## config.mk

```make
export PLATFORM = asap7
export DESIGN_NAME = ones_serializer
export DESIGN_NICKNAME = d
export VERILOG_FILES = /design/src/rtl/ones_serializer_pkg.sv /design/src/rtl/load_down_counter.sv /design/src/rtl/ones_serializer.sv
export SDC_FILE = /design/constraint.sdc
export NUM_CORES = 1
export LEC_CHECK = 0
export ABC_AREA = 1
export BUFFER_PORTS_ARGS = -buffer_cell BUFx2_ASAP7_75t_R
export CAP_MARGIN = 20
export CORE_AREA = 0.5 0.5 4.6 4.8
export CORNER = BC
export CTS_CLUSTER_DIAMETER = 50
export DETAILED_ROUTE_END_ITERATION = 16
export DIE_AREA = 0 0 5.1 5.3
export SYNTH_ARGS = -nofsm -noshare
export SYNTH_HDL_FRONTEND = slang
export SYNTH_SLANG_ARGS = --single-unit
```

## constraint.sdc

```tcl
# times in ps, capacitances in fF
create_clock -name clk -period 278 [get_ports clk]
set_input_delay 27.8 -clock clk [delete_from_list [all_inputs] [get_ports clk]]
set_output_delay 27.8 -clock clk [all_outputs]
set_load 0.5 [all_outputs]
```

## src/rtl/ones_serializer_pkg.sv

```systemverilog
// ---------------------------------------------------------------------------
// ones_serializer_pkg
// Shared definitions for the ones serializer:
//   - ser_state_t : FSM state encoding (IDLE, ONE, GAPS, DONE)
//   - GAP_MAX     : largest supported inter-one gap
//   - gap_w()     : width of the gap counter for a given GAP value
// ---------------------------------------------------------------------------
package ones_serializer_pkg;

  typedef enum logic [1:0] {
    IDLE = 2'd0,
    ONE  = 2'd1,
    GAPS = 2'd2,
    DONE = 2'd3
  } ser_state_t;

  localparam int GAP_MAX = 15;

  // Bits needed to hold the value GAP; never narrower than one bit so the
  // tied-off counter for GAP==0 still has a legal vector width.
  function automatic int gap_w(input int gap);
    if (gap < 1) begin
      return 1;
    end else begin
      return $clog2(gap + 1);
    end
  endfunction

endpackage

```

## src/rtl/load_down_counter.sv

```systemverilog
// ---------------------------------------------------------------------------
// load_down_counter
// Loadable down counter with a zero flag. Load has priority over decrement;
// decrement stops at zero instead of wrapping.
// Ports:
//   clk        : rising-edge clock
//   reset      : synchronous, active-high reset (count -> 0)
//   i_load     : load i_load_val this cycle
//   i_load_val : value to load
//   i_dec      : decrement by one this cycle (ignored at zero)
//   o_cnt      : current count
//   o_zero     : count equals zero
// ---------------------------------------------------------------------------
module load_down_counter
  import ones_serializer_pkg::*;
#(
  parameter int W = 3
) (
  input  logic         clk,
  input  logic         reset,
  input  logic         i_load,
  input  logic [W-1:0] i_load_val,
  input  logic         i_dec,
  output logic [W-1:0] o_cnt,
  output logic         o_zero
);

  logic [W-1:0] r_cnt;

  // Count register: reset, load, saturating decrement, hold.
  always_ff @(posedge clk) begin
    if (reset) begin
      r_cnt <= {W{1'b0}};
    end else if (i_load) begin
      r_cnt <= i_load_val;
    end else if (i_dec && (r_cnt != {W{1'b0}})) begin
      r_cnt <= r_cnt - W'(1);
    end else begin
      r_cnt <= r_cnt;
    end
  end

  assign o_cnt  = r_cnt;
  assign o_zero = (r_cnt == {W{1'b0}});

endmodule

```

## src/rtl/ones_serializer.sv

```systemverilog
// ---------------------------------------------------------------------------
// ones_serializer
// Accepts a count N over a valid/ready handshake and emits exactly N '1'
// cycles on ser_out, each pair separated by GAP '0' cycles, then raises a
// one-cycle done pulse. N=0 goes straight to the done pulse.
// Ports:
//   clk       : rising-edge clock
//   reset     : synchronous, active-high reset; abandons a burst silently
//   cnt_in    : number of ones to emit, sampled only on the handshake edge
//   cnt_valid : cnt_in valid
//   cnt_ready : block can accept a count (IDLE)
//   ser_out   : registered serial output
//   busy      : high from the cycle after accept through the done cycle
//   done      : one-cycle completion pulse
// All outputs are flops loaded from the next-state value, so none of them
// has a combinational path from an input.
// ---------------------------------------------------------------------------
module ones_serializer
  import ones_serializer_pkg::*;
#(
  parameter int CNT_W = 3,
  parameter int GAP   = 0
) (
  input  logic             clk,
  input  logic             reset,
  input  logic [CNT_W-1:0] cnt_in,
  input  logic             cnt_valid,
  output logic             cnt_ready,
  output logic             ser_out,
  output logic             busy,
  output logic             done
);

  localparam int GW = gap_w(GAP);

  ser_state_t r_state;
  ser_state_t w_state_nxt;

  logic r_ser_out;
  logic r_busy;
  logic r_done;
  logic r_cnt_ready;

  logic             w_hs;
  logic             w_cnt_zero;
  logic             w_rem_load;
  logic             w_rem_dec;
  logic [CNT_W-1:0] w_rem_cnt;
  logic             w_rem_zero;
  logic             w_rem_last;
  logic             w_gap_load;
  logic             w_gap_dec;
  logic [GW-1:0]    w_gap_cnt;
  logic             w_gap_zero;
  logic             w_gap_last;

  assign w_hs       = cnt_valid & r_cnt_ready;
  assign w_cnt_zero = (cnt_in == {CNT_W{1'b0}});
  assign w_rem_last = (w_rem_cnt == CNT_W'(1));
  assign w_gap_last = (w_gap_cnt == GW'(1));

  // Ones still to be emitted in the current burst.
  load_down_counter #(
    .W (CNT_W)
  ) u_rem_cnt (
    .clk        (clk),
    .reset      (reset),
    .i_load     (w_rem_load),
    .i_load_val (cnt_in),
    .i_dec      (w_rem_dec),
    .o_cnt      (w_rem_cnt),
    .o_zero     (w_rem_zero)
  );

  generate
    if (GAP > 0) begin : g_gap
      // Zero cycles left before the next '1'.
      load_down_counter #(
        .W (GW)
      ) u_gap_cnt (
        .clk        (clk),
        .reset      (reset),
        .i_load     (w_gap_load),
        .i_load_val (GW'(GAP)),
        .i_dec      (w_gap_dec),
        .o_cnt      (w_gap_cnt),
        .o_zero     (w_gap_zero)
      );
    end else begin : g_no_gap
      // GAPS is unreachable without a gap; hold the counter outputs idle.
      logic w_gap_unused;
      assign w_gap_unused = w_gap_load ^ w_gap_dec;
      assign w_gap_cnt    = {GW{1'b0}};
      assign w_gap_zero   = 1'b1;
    end
  endgenerate

  // Next-state and counter-control decode.
  always_comb begin
    w_state_nxt = r_state;
    w_rem_load  = 1'b0;
    w_rem_dec   = 1'b0;
    w_gap_load  = 1'b0;
    w_gap_dec   = 1'b0;
    case (r_state)
      IDLE: begin
        if (w_hs) begin
          if (w_cnt_zero) begin
            w_state_nxt = DONE;
          end else begin
            w_rem_load  = 1'b1;
            w_state_nxt = ONE;
          end
        end else begin
          w_state_nxt = IDLE;
        end
      end
      ONE: begin
        w_rem_dec = 1'b1;
        // Zero is unreachable here; treating it as last keeps a corrupted
        // counter from trapping the FSM in ONE.
        if (w_rem_last || w_rem_zero) begin
          w_state_nxt = DONE;
        end else if (GAP > 0) begin
          w_gap_load  = 1'b1;
          w_state_nxt = GAPS;
        end else begin
          w_state_nxt = ONE;
        end
      end
      GAPS: begin
        w_gap_dec = 1'b1;
        if (w_gap_last || w_gap_zero) begin
          w_state_nxt = ONE;
        end else begin
          w_state_nxt = GAPS;
        end
      end
      DONE: begin
        w_state_nxt = IDLE;
      end
      default: begin
        w_state_nxt = IDLE;
      end
    endcase
  end

  // State and output registers; outputs follow the state being entered.
  always_ff @(posedge clk) begin
    if (reset) begin
      r_state     <= IDLE;
      r_ser_out   <= 1'b0;
      r_busy      <= 1'b0;
      r_done      <= 1'b0;
      r_cnt_ready <= 1'b1;
    end else begin
      r_state     <= w_state_nxt;
      r_ser_out   <= (w_state_nxt == ONE);
      r_busy      <= (w_state_nxt != IDLE);
      r_done      <= (w_state_nxt == DONE);
      r_cnt_ready <= (w_state_nxt == IDLE);
    end
  end

  assign ser_out   = r_ser_out;
  assign busy      = r_busy;
  assign done      = r_done;
  assign cnt_ready = r_cnt_ready;

endmodule

```

Yosys cells after proc, flatten, opt, wreduce, memory -nomap -nowiden:

Cells that the tools add are included.

* bits in registers: 9
* output and inout port bits: 4
* logic and storage cells: 33

* $add $sub $neg: 1
* equal/unequal tests: 6
* mux-type cells: 10
* bitwise gates (word level): 1
* reduce and logical (&&, ||, !) cells: 9

Operators by type and width (number)
* one-hot mux 2 bit (4 select lines): 1
* == test 2 bit (second input constant): 3
* zero test 3 bit: 2
* 2-to-1 mux 2 bit: 3
* 2-to-1 mux 3 bit: 2
* == test 2 x 1 -> 1 bit (second input constant): 2
* zero test 2 bit: 2
* 2-to-1 mux 1 bit: 4
* nonzero test 2 bit: 2
* == test 3 x 1 -> 1 bit (second input constant): 1
* nonzero test 3 bit: 1
* subtractor 3 x 1 -> 3 bit (second input constant): 1
* AND 1 bit: 1
* logical AND 1 bit: 1
* logical OR 1 bit: 1

Depth between registers and ports, before layout:

Gate-level depths: netlist of the first run.

* depth after elaboration: 5
* depth in mapped cells: 8
* gate-level depth less buffers: 8

By module:

Synthesis of the first run repeated with hierarchy kept, for this count alone.

* cell total of the unflattened synthesis: 52
* area total of the unflattened synthesis: 6.546 um2

By module, submodules not included
* ones_serializer: times used 1, cells an instance 26, area each 3.412 um2
* load_down_counter: times used 1, cells an instance 26, area each 3.135 um2

Worst setup path before layout of the first run:

No wires, ideal clock.

* path kind: reg-to-reg
* start point: register r_state[1]
* end point: register u_rem_cnt.r_cnt[0] (netlist: u_rem_cnt.o_cnt[0])
* data arrival time: 131.7 ps
* slack: 131.0 ps
* stages on the path, launching flop included: 7
* buffers on the path: 0
* path through: DFFHQNx1 -> AND2x4 -> NAND2x2 -> OAI21x1 -> INVx3 -> NOR2x1 -> NOR2x2

* word-level cells in the longest chain between the ends: 4
* elaborated cells between the ends (all ways): 7

RTL lines
* start, declared: line ones_serializer.sv:36 `ser_state_t r_state;`
* start signal, assigned: line ones_serializer.sv:157 `r_state <= w_state_nxt;`
* == test 2 x 1 -> 1 bit: line ones_serializer.sv:105 `case (r_state)`
* 2-to-1 mux 1 bit: line ones_serializer.sv:105
* logical AND 1 bit: line load_down_counter.sv:36 `end else if (i_dec && (r_cnt != {W{1'b0}})) begin`
* nonzero test 2 bit (no source line)
* end signal, assigned: line load_down_counter.sv:35 `r_cnt <= i_load_val;`
* end signal, assigned: line load_down_counter.sv:37 `r_cnt <= r_cnt - W'(1);`
* end signal, assigned: line load_down_counter.sv:39 `r_cnt <= r_cnt;`
* end, declared: line load_down_counter.sv:28 `logic [W-1:0] r_cnt;`

Parallel ways exist; a longest one is shown, timed or not.
A chain may end at the register's enable or synchronous reset.

Worst setup path in the final report of the first run:

* start point: register r_state[1]
* end point: register u_rem_cnt.r_cnt[2] (netlist: u_rem_cnt.o_cnt[2])

The elaborated chain is that of the path after synthesis.

==> results.ini, run 1 <==
[outcome]
status = finished, final reports clean

[sta]
setup_viol = 0
final_hold_viol_count = 0
tightest_slew_ps = 48.0
relSlewSlack_pct = 85.0
tns_ps = 0
fin_crit_sh_pct = 53.4
period_needed_ps = 148
rsz0062_at_grt = false
max_freq_mhz = 6740
drv_slew = 0
finClkSkew_ps = 1.18

[floorplanning]
die-area_sq_um = 27.0
core_area_sq_um = 16.4
die_w_um = 5.10
row_count = 15
die_h_um = 5.30
start_util_pct = 40.7
ioPinCount = 10

[critical_path]
cp_cell_sequence = AND2x4 -> NAND2x2 -> OAI21x1 -> INVx3 -> NOR2x1 -> NOR2x2
worstSetupPathType = register to register
reg2reg_from = r_state[1]
critPathMaxFanout = 5
cp_num_cells = 6
cpPeakStageDelay_ps = 48
r2r_cells = 6
critical_path.top_delay_family = simple AND/OR/NAND/NOR gates
r2r_slack_ps = 130
timing.rr.end = u_rem_cnt.o_cnt[2]
slowest_stage = DFFHQNx1
critPathArrivalTime_ps = 168
start_kind = register
cp-endpoint = u_rem_cnt.o_cnt[2]
startpoint = r_state[1]
cp_num_buf_inv = 1
end_kind = register
required_ps = 298

[yosys]
synth_area_leader_cell = DFFHQNx1
avgSynthCellArea_sq_um = 0.126
syn-cell-area_sq_um = 6.68
synth_seq_cells = 7
synth_top_cell_area_share_pct = 30.6
yosysMostFrequentCell = INVx1
synth_nets = 59
synthTopCellsByCount = 10 x INVx1, 8 x OAI21x1, 7 x DFFHQNx1
synthTopCellsByArea = DFFHQNx1 31%, OAI21x1 14%, NOR2x2 8.7%
synth_cell_types = 16
synth_cells = 53
yosys_warnings = 1
seq_area_frac_synth_pct = 30.6
synthArstFlopShare_pct = 0
synth_ff_type = DFFHQNx1

[clocking]
holdBufCountCts = 0
clockBufferDepth = 2
clkTransAtPathRegs_ps = 11
cts_htree_levels = 1
postCtsSetupRepairBufs = 0
root_buffer = BUFx2
cts_buffers = 3
cts_resized = 0
cts_sinks = 7
cts_tree = built
worstSkewPairLatency_ps = 27

[cells_and_area]
nets = 73
area_growth_pct = 27.3
diodes = 0
final_cell_area_sq_um = 8.50
drive_above_1_share_pct = 39.4
n_fill_cell = 104

[grt]
grt_max_degree = 6
grt_usage_pct = 4.85
overflow = 0
grt_pass1_wl_um = 149
grt_pass1_vias = 408

[route]
wire_per_inst_um = 0.844
drt_wl_total_um = 81
vias_per_cell = 4.23
drtIter0Drc = 2
drtAntennaViolNets = 0
drc = 0
vias = 406
firstDrtPassIters = 2

[power_and_ir_drop]
peakVddDrop_mv = 5.09
p_leak_nw = 4.88
p_per_area_nw_per_um2 = 33500

[placement]
globalplace.congestion = 0.486
place_area_sq_um = 8.21
hpwl_um = 70.4
io_buffer_count = 9

[min_path]
min_path_type = input pin to register

[run]
drv_cap = 0

flip-flops by register name, summed over array words and instances (netlist names):
signal,flops
u_rem_cnt.o_cnt,3
r_state,2
cnt_ready,1
ser_out,1
cell families after synthesis:
family	Yosys count	synth area share (%)
buffers and inverters	12	8.73
DFF	7	30.6
AOI/OAI and AO/OA	9	15.3
xor gates and xnor gates	3	7.21
and+or+nand+nor	22	38.2
metal layers:
metal	global-route usage, %	routed length (um)	vias to the layer above
M1	-	-	185
M2	11.2	35	197
M3	7.22	33	13
M4	1.06	4	11
M5	4.99	7	0
M6	0	0	0
M7	0	0	-
cell type report:
cell class | instances | area [sq um] | area share, %
clock buffers | 4 | 0.292 | 3.43
flip-flops and latches | 7 | 2.04 | 24.0
inverters | 12 | 0.583 | 6.86
well taps | 30 | 0.875 | 10.3
multi-input cells | 34 | 4.05 | 47.7
repair buffers | 9 | 0.656 | 7.72
power breakdown:
part | internal (mW) | switching [mW] | leakage, nW | total [mW]
clock network | 0.0189 | 0.0142 | 0.174 | 0.0331
registers | 0.0689 | 0.0166 | 1.11 | 0.0855
logic | 0.0751 | 0.0909 | 3.61 | 0.166
total | 0.163 | 0.122 | 4.88 | 0.285
layout by cell type, fill, tap and decap left out:
cell,netlist,layout
DFFHQNx1,7,7
INVx1,10,10
NAND2x2,2,2
NAND2x1,4,4
AND3x1,1,1
NOR3x1,1,1
NOR2x1,6,6
AO21x1,1,1
BUFx2,0,13
XOR2x2,1,1
OAI21x1,8,8
AND2x4,1,1
AND2x2,1,1
XNOR2x2,2,2
INVx3,2,2
NOR2x2,4,4
NAND3x1,2,2
through the flow:
stage               power [mW]  hold slack [ps]  utilization [%]  std cells  setup slack [ps]
floorplan                0.235             41.3                -         53               131
global placement         0.256             57.0             50.0         92               125
detailed placement       0.254             56.7             50.0         92               125
CTS                      0.287             26.6             51.8         96               130
global route             0.297             27.2             51.8         96               126
finish                   0.285             26.5             51.8         96               130
how the worst min path moves through the flow:
stage / start / endpoint / slack [ps] / cells past startpoint
floorplan: reset / cnt_ready / 41 / 2
global placement: reset / cnt_ready / 57 / 3
detailed placement: reset / cnt_ready / 57 / 3
CTS: reset / cnt_ready / 27 / 3
global route: reset / cnt_ready / 27 / 3
finish: reset / cnt_ready / 26 / 3
worst reg2reg max path, delay by kind of cell (launching register included):
| family | cells | stage delay [ps] |
|---|---|---|
| DFF | 1 | 48 |
| buffers and inverters | 1 | 13 |
| and+or+nand+nor | 4 | 61 |
| AOI/OAI and AO/OA | 1 | 19 |
Note: power is estimated with default switching activity, not from simulation.
==> run 2, diff against run 1 <==
--- a/config.mk
+++ b/config.mk
@@ -13,6 +13,7 @@
 export CTS_CLUSTER_DIAMETER = 50
 export DETAILED_ROUTE_END_ITERATION = 16
 export DIE_AREA = 0 0 5.1 5.3
+export PLACE_DENSITY = 0.65
 export SYNTH_ARGS = -nofsm -noshare
 export SYNTH_HDL_FRONTEND = slang
 export SYNTH_SLANG_ARGS = --single-unit
==> constraint.sdc (replaced) <==
# times in ps, capacitances in fF
create_clock -name clk -period 120 [get_ports clk]
set_input_delay 12 -clock clk [delete_from_list [all_inputs] [get_ports clk]]
set_output_delay 12 -clock clk [all_outputs]
set_load 0.5 [all_outputs]
==> results.ini, run 2 (synthesis gave the netlist of run 1 again) <==
[placement]
place_inst = 101  ; +9.8%
io_buffer_count = 9  ; unchanged
hpwl_um = 91.5  ; +30%
globalplace.congestion = 0.528  ; +8.6%
place_area_sq_um = 9.00  ; +9.6%

[power_and_ir_drop]
peakVddDrop_mv = 15.1  ; +200%
power.share.switching_pct = 42.0  ; -0.72 points
p_clk_share_pct = 9.4  ; -2.2 points
netSwitchingPower_uw = 338  ; +180%
seqPwrFrac_pct = 23.6  ; -6.4 points
internal_power_uw = 466  ; +190%
p_per_area_nw_per_um2 = 82000  ; +140%
power_uw = 805  ; +180%
p_leak_nw = 6.10  ; +25%
power.share.combinational_pct = 67.0  ; +8.7 points

[outcome]
status = complete, but fails checks
failed_checks = setup timing

[critical_path]
end_kind = register
worstSetupPathType = register to register
start_kind = register
critPathMaxFanout = 5  ; unchanged
required_ps = 139  ; -158 ps
critPathArrivalTime_ps = 162  ; -6 ps

[sta]
rsz0062_at_grt = true
relSlewSlack_pct = 85.5  ; +0.44 points
whs_ps = 10.1  ; -16.4 ps
tightest_slew_ps = 46.6  ; -1.42 ps
max_freq_mhz = 7010  ; +4.0%
finClkSkew_ps = 1.20  ; +0.0250 ps
period_needed_ps = 143  ; -5.76 ps
fin_ws_ps = -22.7  ; -152 ps
setup_viol = 7  ; +7
fin_crit_sh_pct = 119  ; +66 points
drv_slew = 0  ; unchanged
final_hold_viol_count = 0  ; unchanged

[min_path]
min_path_type = input pin to register

[floorplanning]
die_h_um = 5.30  ; unchanged
ioPinCount = 10  ; unchanged
core_area_sq_um = 16.4  ; unchanged
die_w_um = 5.10  ; unchanged
row_count = 15  ; unchanged
die-area_sq_um = 27.0  ; unchanged
start_util_pct = 40.7  ; unchanged

[clocking]
worstSkewPairLatency_ps = 27  ; about the same
clkTransAtPathRegs_ps = 11  ; about the same
cts_tree = built
cts_sinks = 7  ; unchanged
cts_buffers = 3  ; unchanged
root_buffer = BUFx2
clockBufferDepth = 2  ; unchanged
cts_htree_levels = 1  ; unchanged
holdBufCountCts = 0  ; unchanged

[route]
wire_per_inst_um = 0.954  ; +13%
vias_per_cell = 4.33  ; +2.5%
vias = 468  ; +15%
drc = 0  ; unchanged
firstDrtPassIters = 1  ; -1
drt_wl_total_um = 103  ; +27%
drtAntennaViolNets = 0  ; unchanged
drtIter0Drc = 0  ; -2

[cells_and_area]
diodes = 0  ; unchanged
final_core_utilization_pct = 59.8  ; +8.0 points
drive_above_1_share_pct = 55.1  ; +16 points
layout_commonest_cell = BUFx3
multi_input_area_sq_um = 4.29  ; +5.8%
largest_reg_flops = 3  ; unchanged
n_fill_cell = 99  ; -4.8%
area_growth_pct = 46.9
nets = 85  ; +16%
final_cell_area_sq_um = 9.81  ; +15%
final_cell_mix = 13 x BUFx3, 12 x BUFx2, 9 x INVx1
regArea_sq_um = 2.04  ; unchanged
finalNonFillerCells = 108  ; +13%

[grt]
grt_pass1_wl_um = 167  ; +12%
grt_usage_pct = 5.59  ; +0.74 points
grt_max_degree = 6  ; unchanged
overflow = 0  ; unchanged
grt_pass1_vias = 424  ; +3.9%

[run]
drv_cap = 0  ; unchanged

## run 2: cell types whose count changed in the layout (fill, tap and decap cells not counted), sizes merged
cell and change:
BUF +12
## run 2: power groups by stage
stage,Sequential [mW],Combinational [mW],Clock [mW]
3_3_place_gp,0.192,0.462,0
3_5_place_dp,0.194,0.465,0
5_1_grt,0.193,0.562,0.0796
6_report,0.190,0.539,0.0758
2_1_floorplan,0.198,0.345,0
4_1_cts,0.191,0.476,0.0763
## run 2: repair_timing
action,in CTS,in global routing
hold endpoints to repair,0,0
setup buffers,0,3
gates resized for setup,2,4
pin swaps,0,4
endpoints found under the setup margin,8,8
## run 2: layout make-up
class / count / area share, %
multi-input cells: 34 / 43.7
clock buffers: 4 / 2.97
inverters: 12 / 6.09
flip-flops and latches: 7 / 20.8
well taps: 30 / 8.92
repair buffers: 21 / 17.5
## run 2: worst paths after layout
path | from | to | slack (ps) | cells after the start
worst max-delay path | r_state[1] | u_rem_cnt.o_cnt[0] | -23 | 6
worst max register to register | r_state[1] | u_rem_cnt.o_cnt[0] | -23 | 6
worst min register to register | u_rem_cnt.o_cnt[2] | ser_out | 64 | 3
worst min-delay path | reset | cnt_ready | 10 | 3
## run 2: per-stage QoR
step / setup TNS (ps) / setup WS, ps
CTS: -102 / -21.9
global placement: -118 / -23.9
detailed placement: -133 / -26.0
finish: -109 / -22.7
global route: -132 / -25.9
floorplan: -106 / -24.7
## run 2: metal layers
layer  GRT usage, %  up-vias  wire length (um)
M5             4.83        0                 6
M6                0        0                 0
M3             9.55       16                56
M4             1.06        8                 5
M2             12.4      235                35
M1                -      209                 -
M7                0        -                 0
## run 2: critical path, stage by stage, from the launching register on
cell and delay, ps:
DFFHQNx1 48, AND2x4 19, NAND2x2 10, OAI21x1 20
BUFx3 18, OAI21x1 9, NOR2x2 9
==> run 3, diff against run 2 <==
--- a/config.mk
+++ b/config.mk
@@ -8,11 +8,11 @@
 export ABC_AREA = 1
 export BUFFER_PORTS_ARGS = -buffer_cell BUFx2_ASAP7_75t_R
 export CAP_MARGIN = 20
-export CORE_AREA = 0.5 0.5 4.6 4.8
+export CORE_AREA = 0.8 0.8 4.9 5.1
 export CORNER = BC
 export CTS_CLUSTER_DIAMETER = 50
 export DETAILED_ROUTE_END_ITERATION = 16
-export DIE_AREA = 0 0 5.1 5.3
+export DIE_AREA = 0 0 5.7 5.9
 export PLACE_DENSITY = 0.65
 export SYNTH_ARGS = -nofsm -noshare
 export SYNTH_HDL_FRONTEND = slang
==> results.ini, run 3 (synthesis gave the netlist of run 1 again) <==
[sta]
final_hold_viol_count = 0  ; unchanged
tns_ps = -94.6  ; +14.5 ps
fin_crit_sh_pct = 116  ; -2.5 points
setup_viol = 7  ; unchanged
period_needed_ps = 140  ; -3.04 ps
relSlewSlack_pct = 85.1  ; -0.31 points
fin_ws_ps = -19.6  ; +3.04 ps
max_freq_mhz = 7160  ; +2.2%
finClkSkew_ps = 1.20  ; +0.00124 ps
rsz0062_at_grt = true
drv_slew = 0  ; unchanged
tightest_slew_ps = 47.6  ; +1.00 ps

[clocking]
holdBufCountCts = 0  ; unchanged
cts_htree_levels = 1  ; unchanged
cts_sinks = 7  ; unchanged
worstSkewPairLatency_ps = 27  ; about the same
cts_tree = built
root_buffer = BUFx2
cts_buffers = 3  ; unchanged
clockBufferDepth = 2  ; unchanged
clkTransAtPathRegs_ps = 11  ; about the same

[grt]
grt_max_degree = 6  ; unchanged
grt_pass1_wl_um = 181  ; +8.4%
overflow = 0  ; unchanged
grt_usage_pct = 4.33  ; -1.3 points
grt_pass1_vias = 473  ; +12%

[cells_and_area]
multi_input_area_sq_um = 4.11  ; -4.1%
nets = 83  ; -2.4%
layout_commonest_cell = BUFx2
regArea_sq_um = 2.04  ; unchanged
largest_reg_flops = 3  ; unchanged
final_cell_mix = 12 x BUFx2, 10 x BUFx3, 9 x INVx1
drive_above_1_share_pct = 50.0  ; -5.1 points
diodes = 0  ; unchanged
n_fill_cell = 111  ; +12%
area_growth_pct = 42.6

[placement]
globalplace.congestion = 0.518  ; -1.9%
hpwl_um = 91.2  ; -0.33%
io_buffer_count = 9  ; unchanged

[floorplanning]
die_h_um = 5.90  ; +11%
ioPinCount = 10  ; unchanged
row_count = 15  ; unchanged
die_w_um = 5.70  ; +12%
start_util_pct = 40.7  ; unchanged
core_area_sq_um = 16.4  ; unchanged
die-area_sq_um = 33.6  ; +24%

[route]
drc = 0  ; unchanged
vias = 465  ; -0.64%
wire_per_inst_um = 0.934  ; -2.1%
drtAntennaViolNets = 0  ; unchanged
drt_wl_total_um = 99  ; -3.9%
firstDrtPassIters = 2  ; +1
drtIter0Drc = 1  ; +1
vias_per_cell = 4.39  ; +1.2%

[critical_path]
required_ps = 139  ; about the same
end_kind = register
critPathMaxFanout = 5  ; unchanged
critPathArrivalTime_ps = 158  ; -3 ps
start_kind = register
worstSetupPathType = register to register

[power_and_ir_drop]
power_uw = 758  ; -5.8%
peakVddDrop_mv = 14.6  ; -3.7%
p_leak_nw = 5.92  ; -2.8%
p_per_area_nw_per_um2 = 79700  ; -2.9%

[run]
drv_cap = 0  ; unchanged

[outcome]
status = complete, but fails checks
failed_checks = setup timing

[min_path]
min_path_type = input pin to register

[run 3: changes by cell type in the layout (fill, tap and decap cells not counted), sizes merged]
cell  previous run  this run
BUF             25        23
[run 3: through the flow]
stage / hold WS (ps) / util [%] / cells / setup WS [ps] / instance area (sq um)
4_1_cts: 10.2 / 58.0 / 106 / -19.6 / 9.51
6_report: 10.3 / 58.0 / 106 / -19.6 / 9.52
3_5_place_dp: 39.8 / 54.8 / 101 / -26.2 / 9.00
2_1_floorplan: 25.5 / - / 53 / -24.7 / 6.68
5_1_grt: 10.5 / 58.0 / 106 / -24.3 / 9.52
3_3_place_gp: 39.4 / 54.8 / 101 / -23.8 / 9.00
[run 3: worst paths after layout]
| kind | cells after the start | slack (ps) | startpoint | end |
|---|---|---|---|---|
| worst max-delay path | 6 | -20 | r_state[1] | u_rem_cnt.o_cnt[1] |
| worst min-delay path | 3 | 10 | reset | cnt_ready |
| worst max register to register | 6 | -20 | r_state[1] | u_rem_cnt.o_cnt[1] |
| worst min register to register | 3 | 62 | u_rem_cnt.o_cnt[2] | ser_out |
[run 3: cell type report]
cell class,count,share of cell area [%]
Clock buffer,4,3.06
Inverter,12,6.28
Multi-Input combinational cell,34,43.2
Sequential cell,7,21.4
Tap cell,30,9.19
Timing Repair Buffer,19,16.8
[run 3: timing repair]
item                       4_1_cts  5_1_grt
setup buffers                    1        0
setup endpoints to repair        8        8
gates resized for setup          2        1
pin swaps                        3        1
[run 3: layer usage]
metal / global-route usage [%] / up-vias / wire length (um)
M1: - / 205 / -
M2: 8.77 / 235 / 40
M3: 8.88 / 17 / 48
M4: 0 / 8 / 3
M5: 3.55 / 0 / 7
M6: 0 / 0 / 0
M7: 0 / - / 0
[run 3: power breakdown]
part | switching, mW | internal [mW] | leakage, nW
combinational | 0.247 | 0.246 | 4.65
clock | 0.0314 | 0.0439 | 0.174
sequential | 0.0297 | 0.160 | 1.11
[run 3: worst max-delay path, cell delays in order (launching register included)]
cell	delay (ps)
DFFHQNx1	48
AND2x4	19
NAND2x2	10
OAI21x1	17
BUFx6f	17
OAI21x1	10
NOR2x2	9
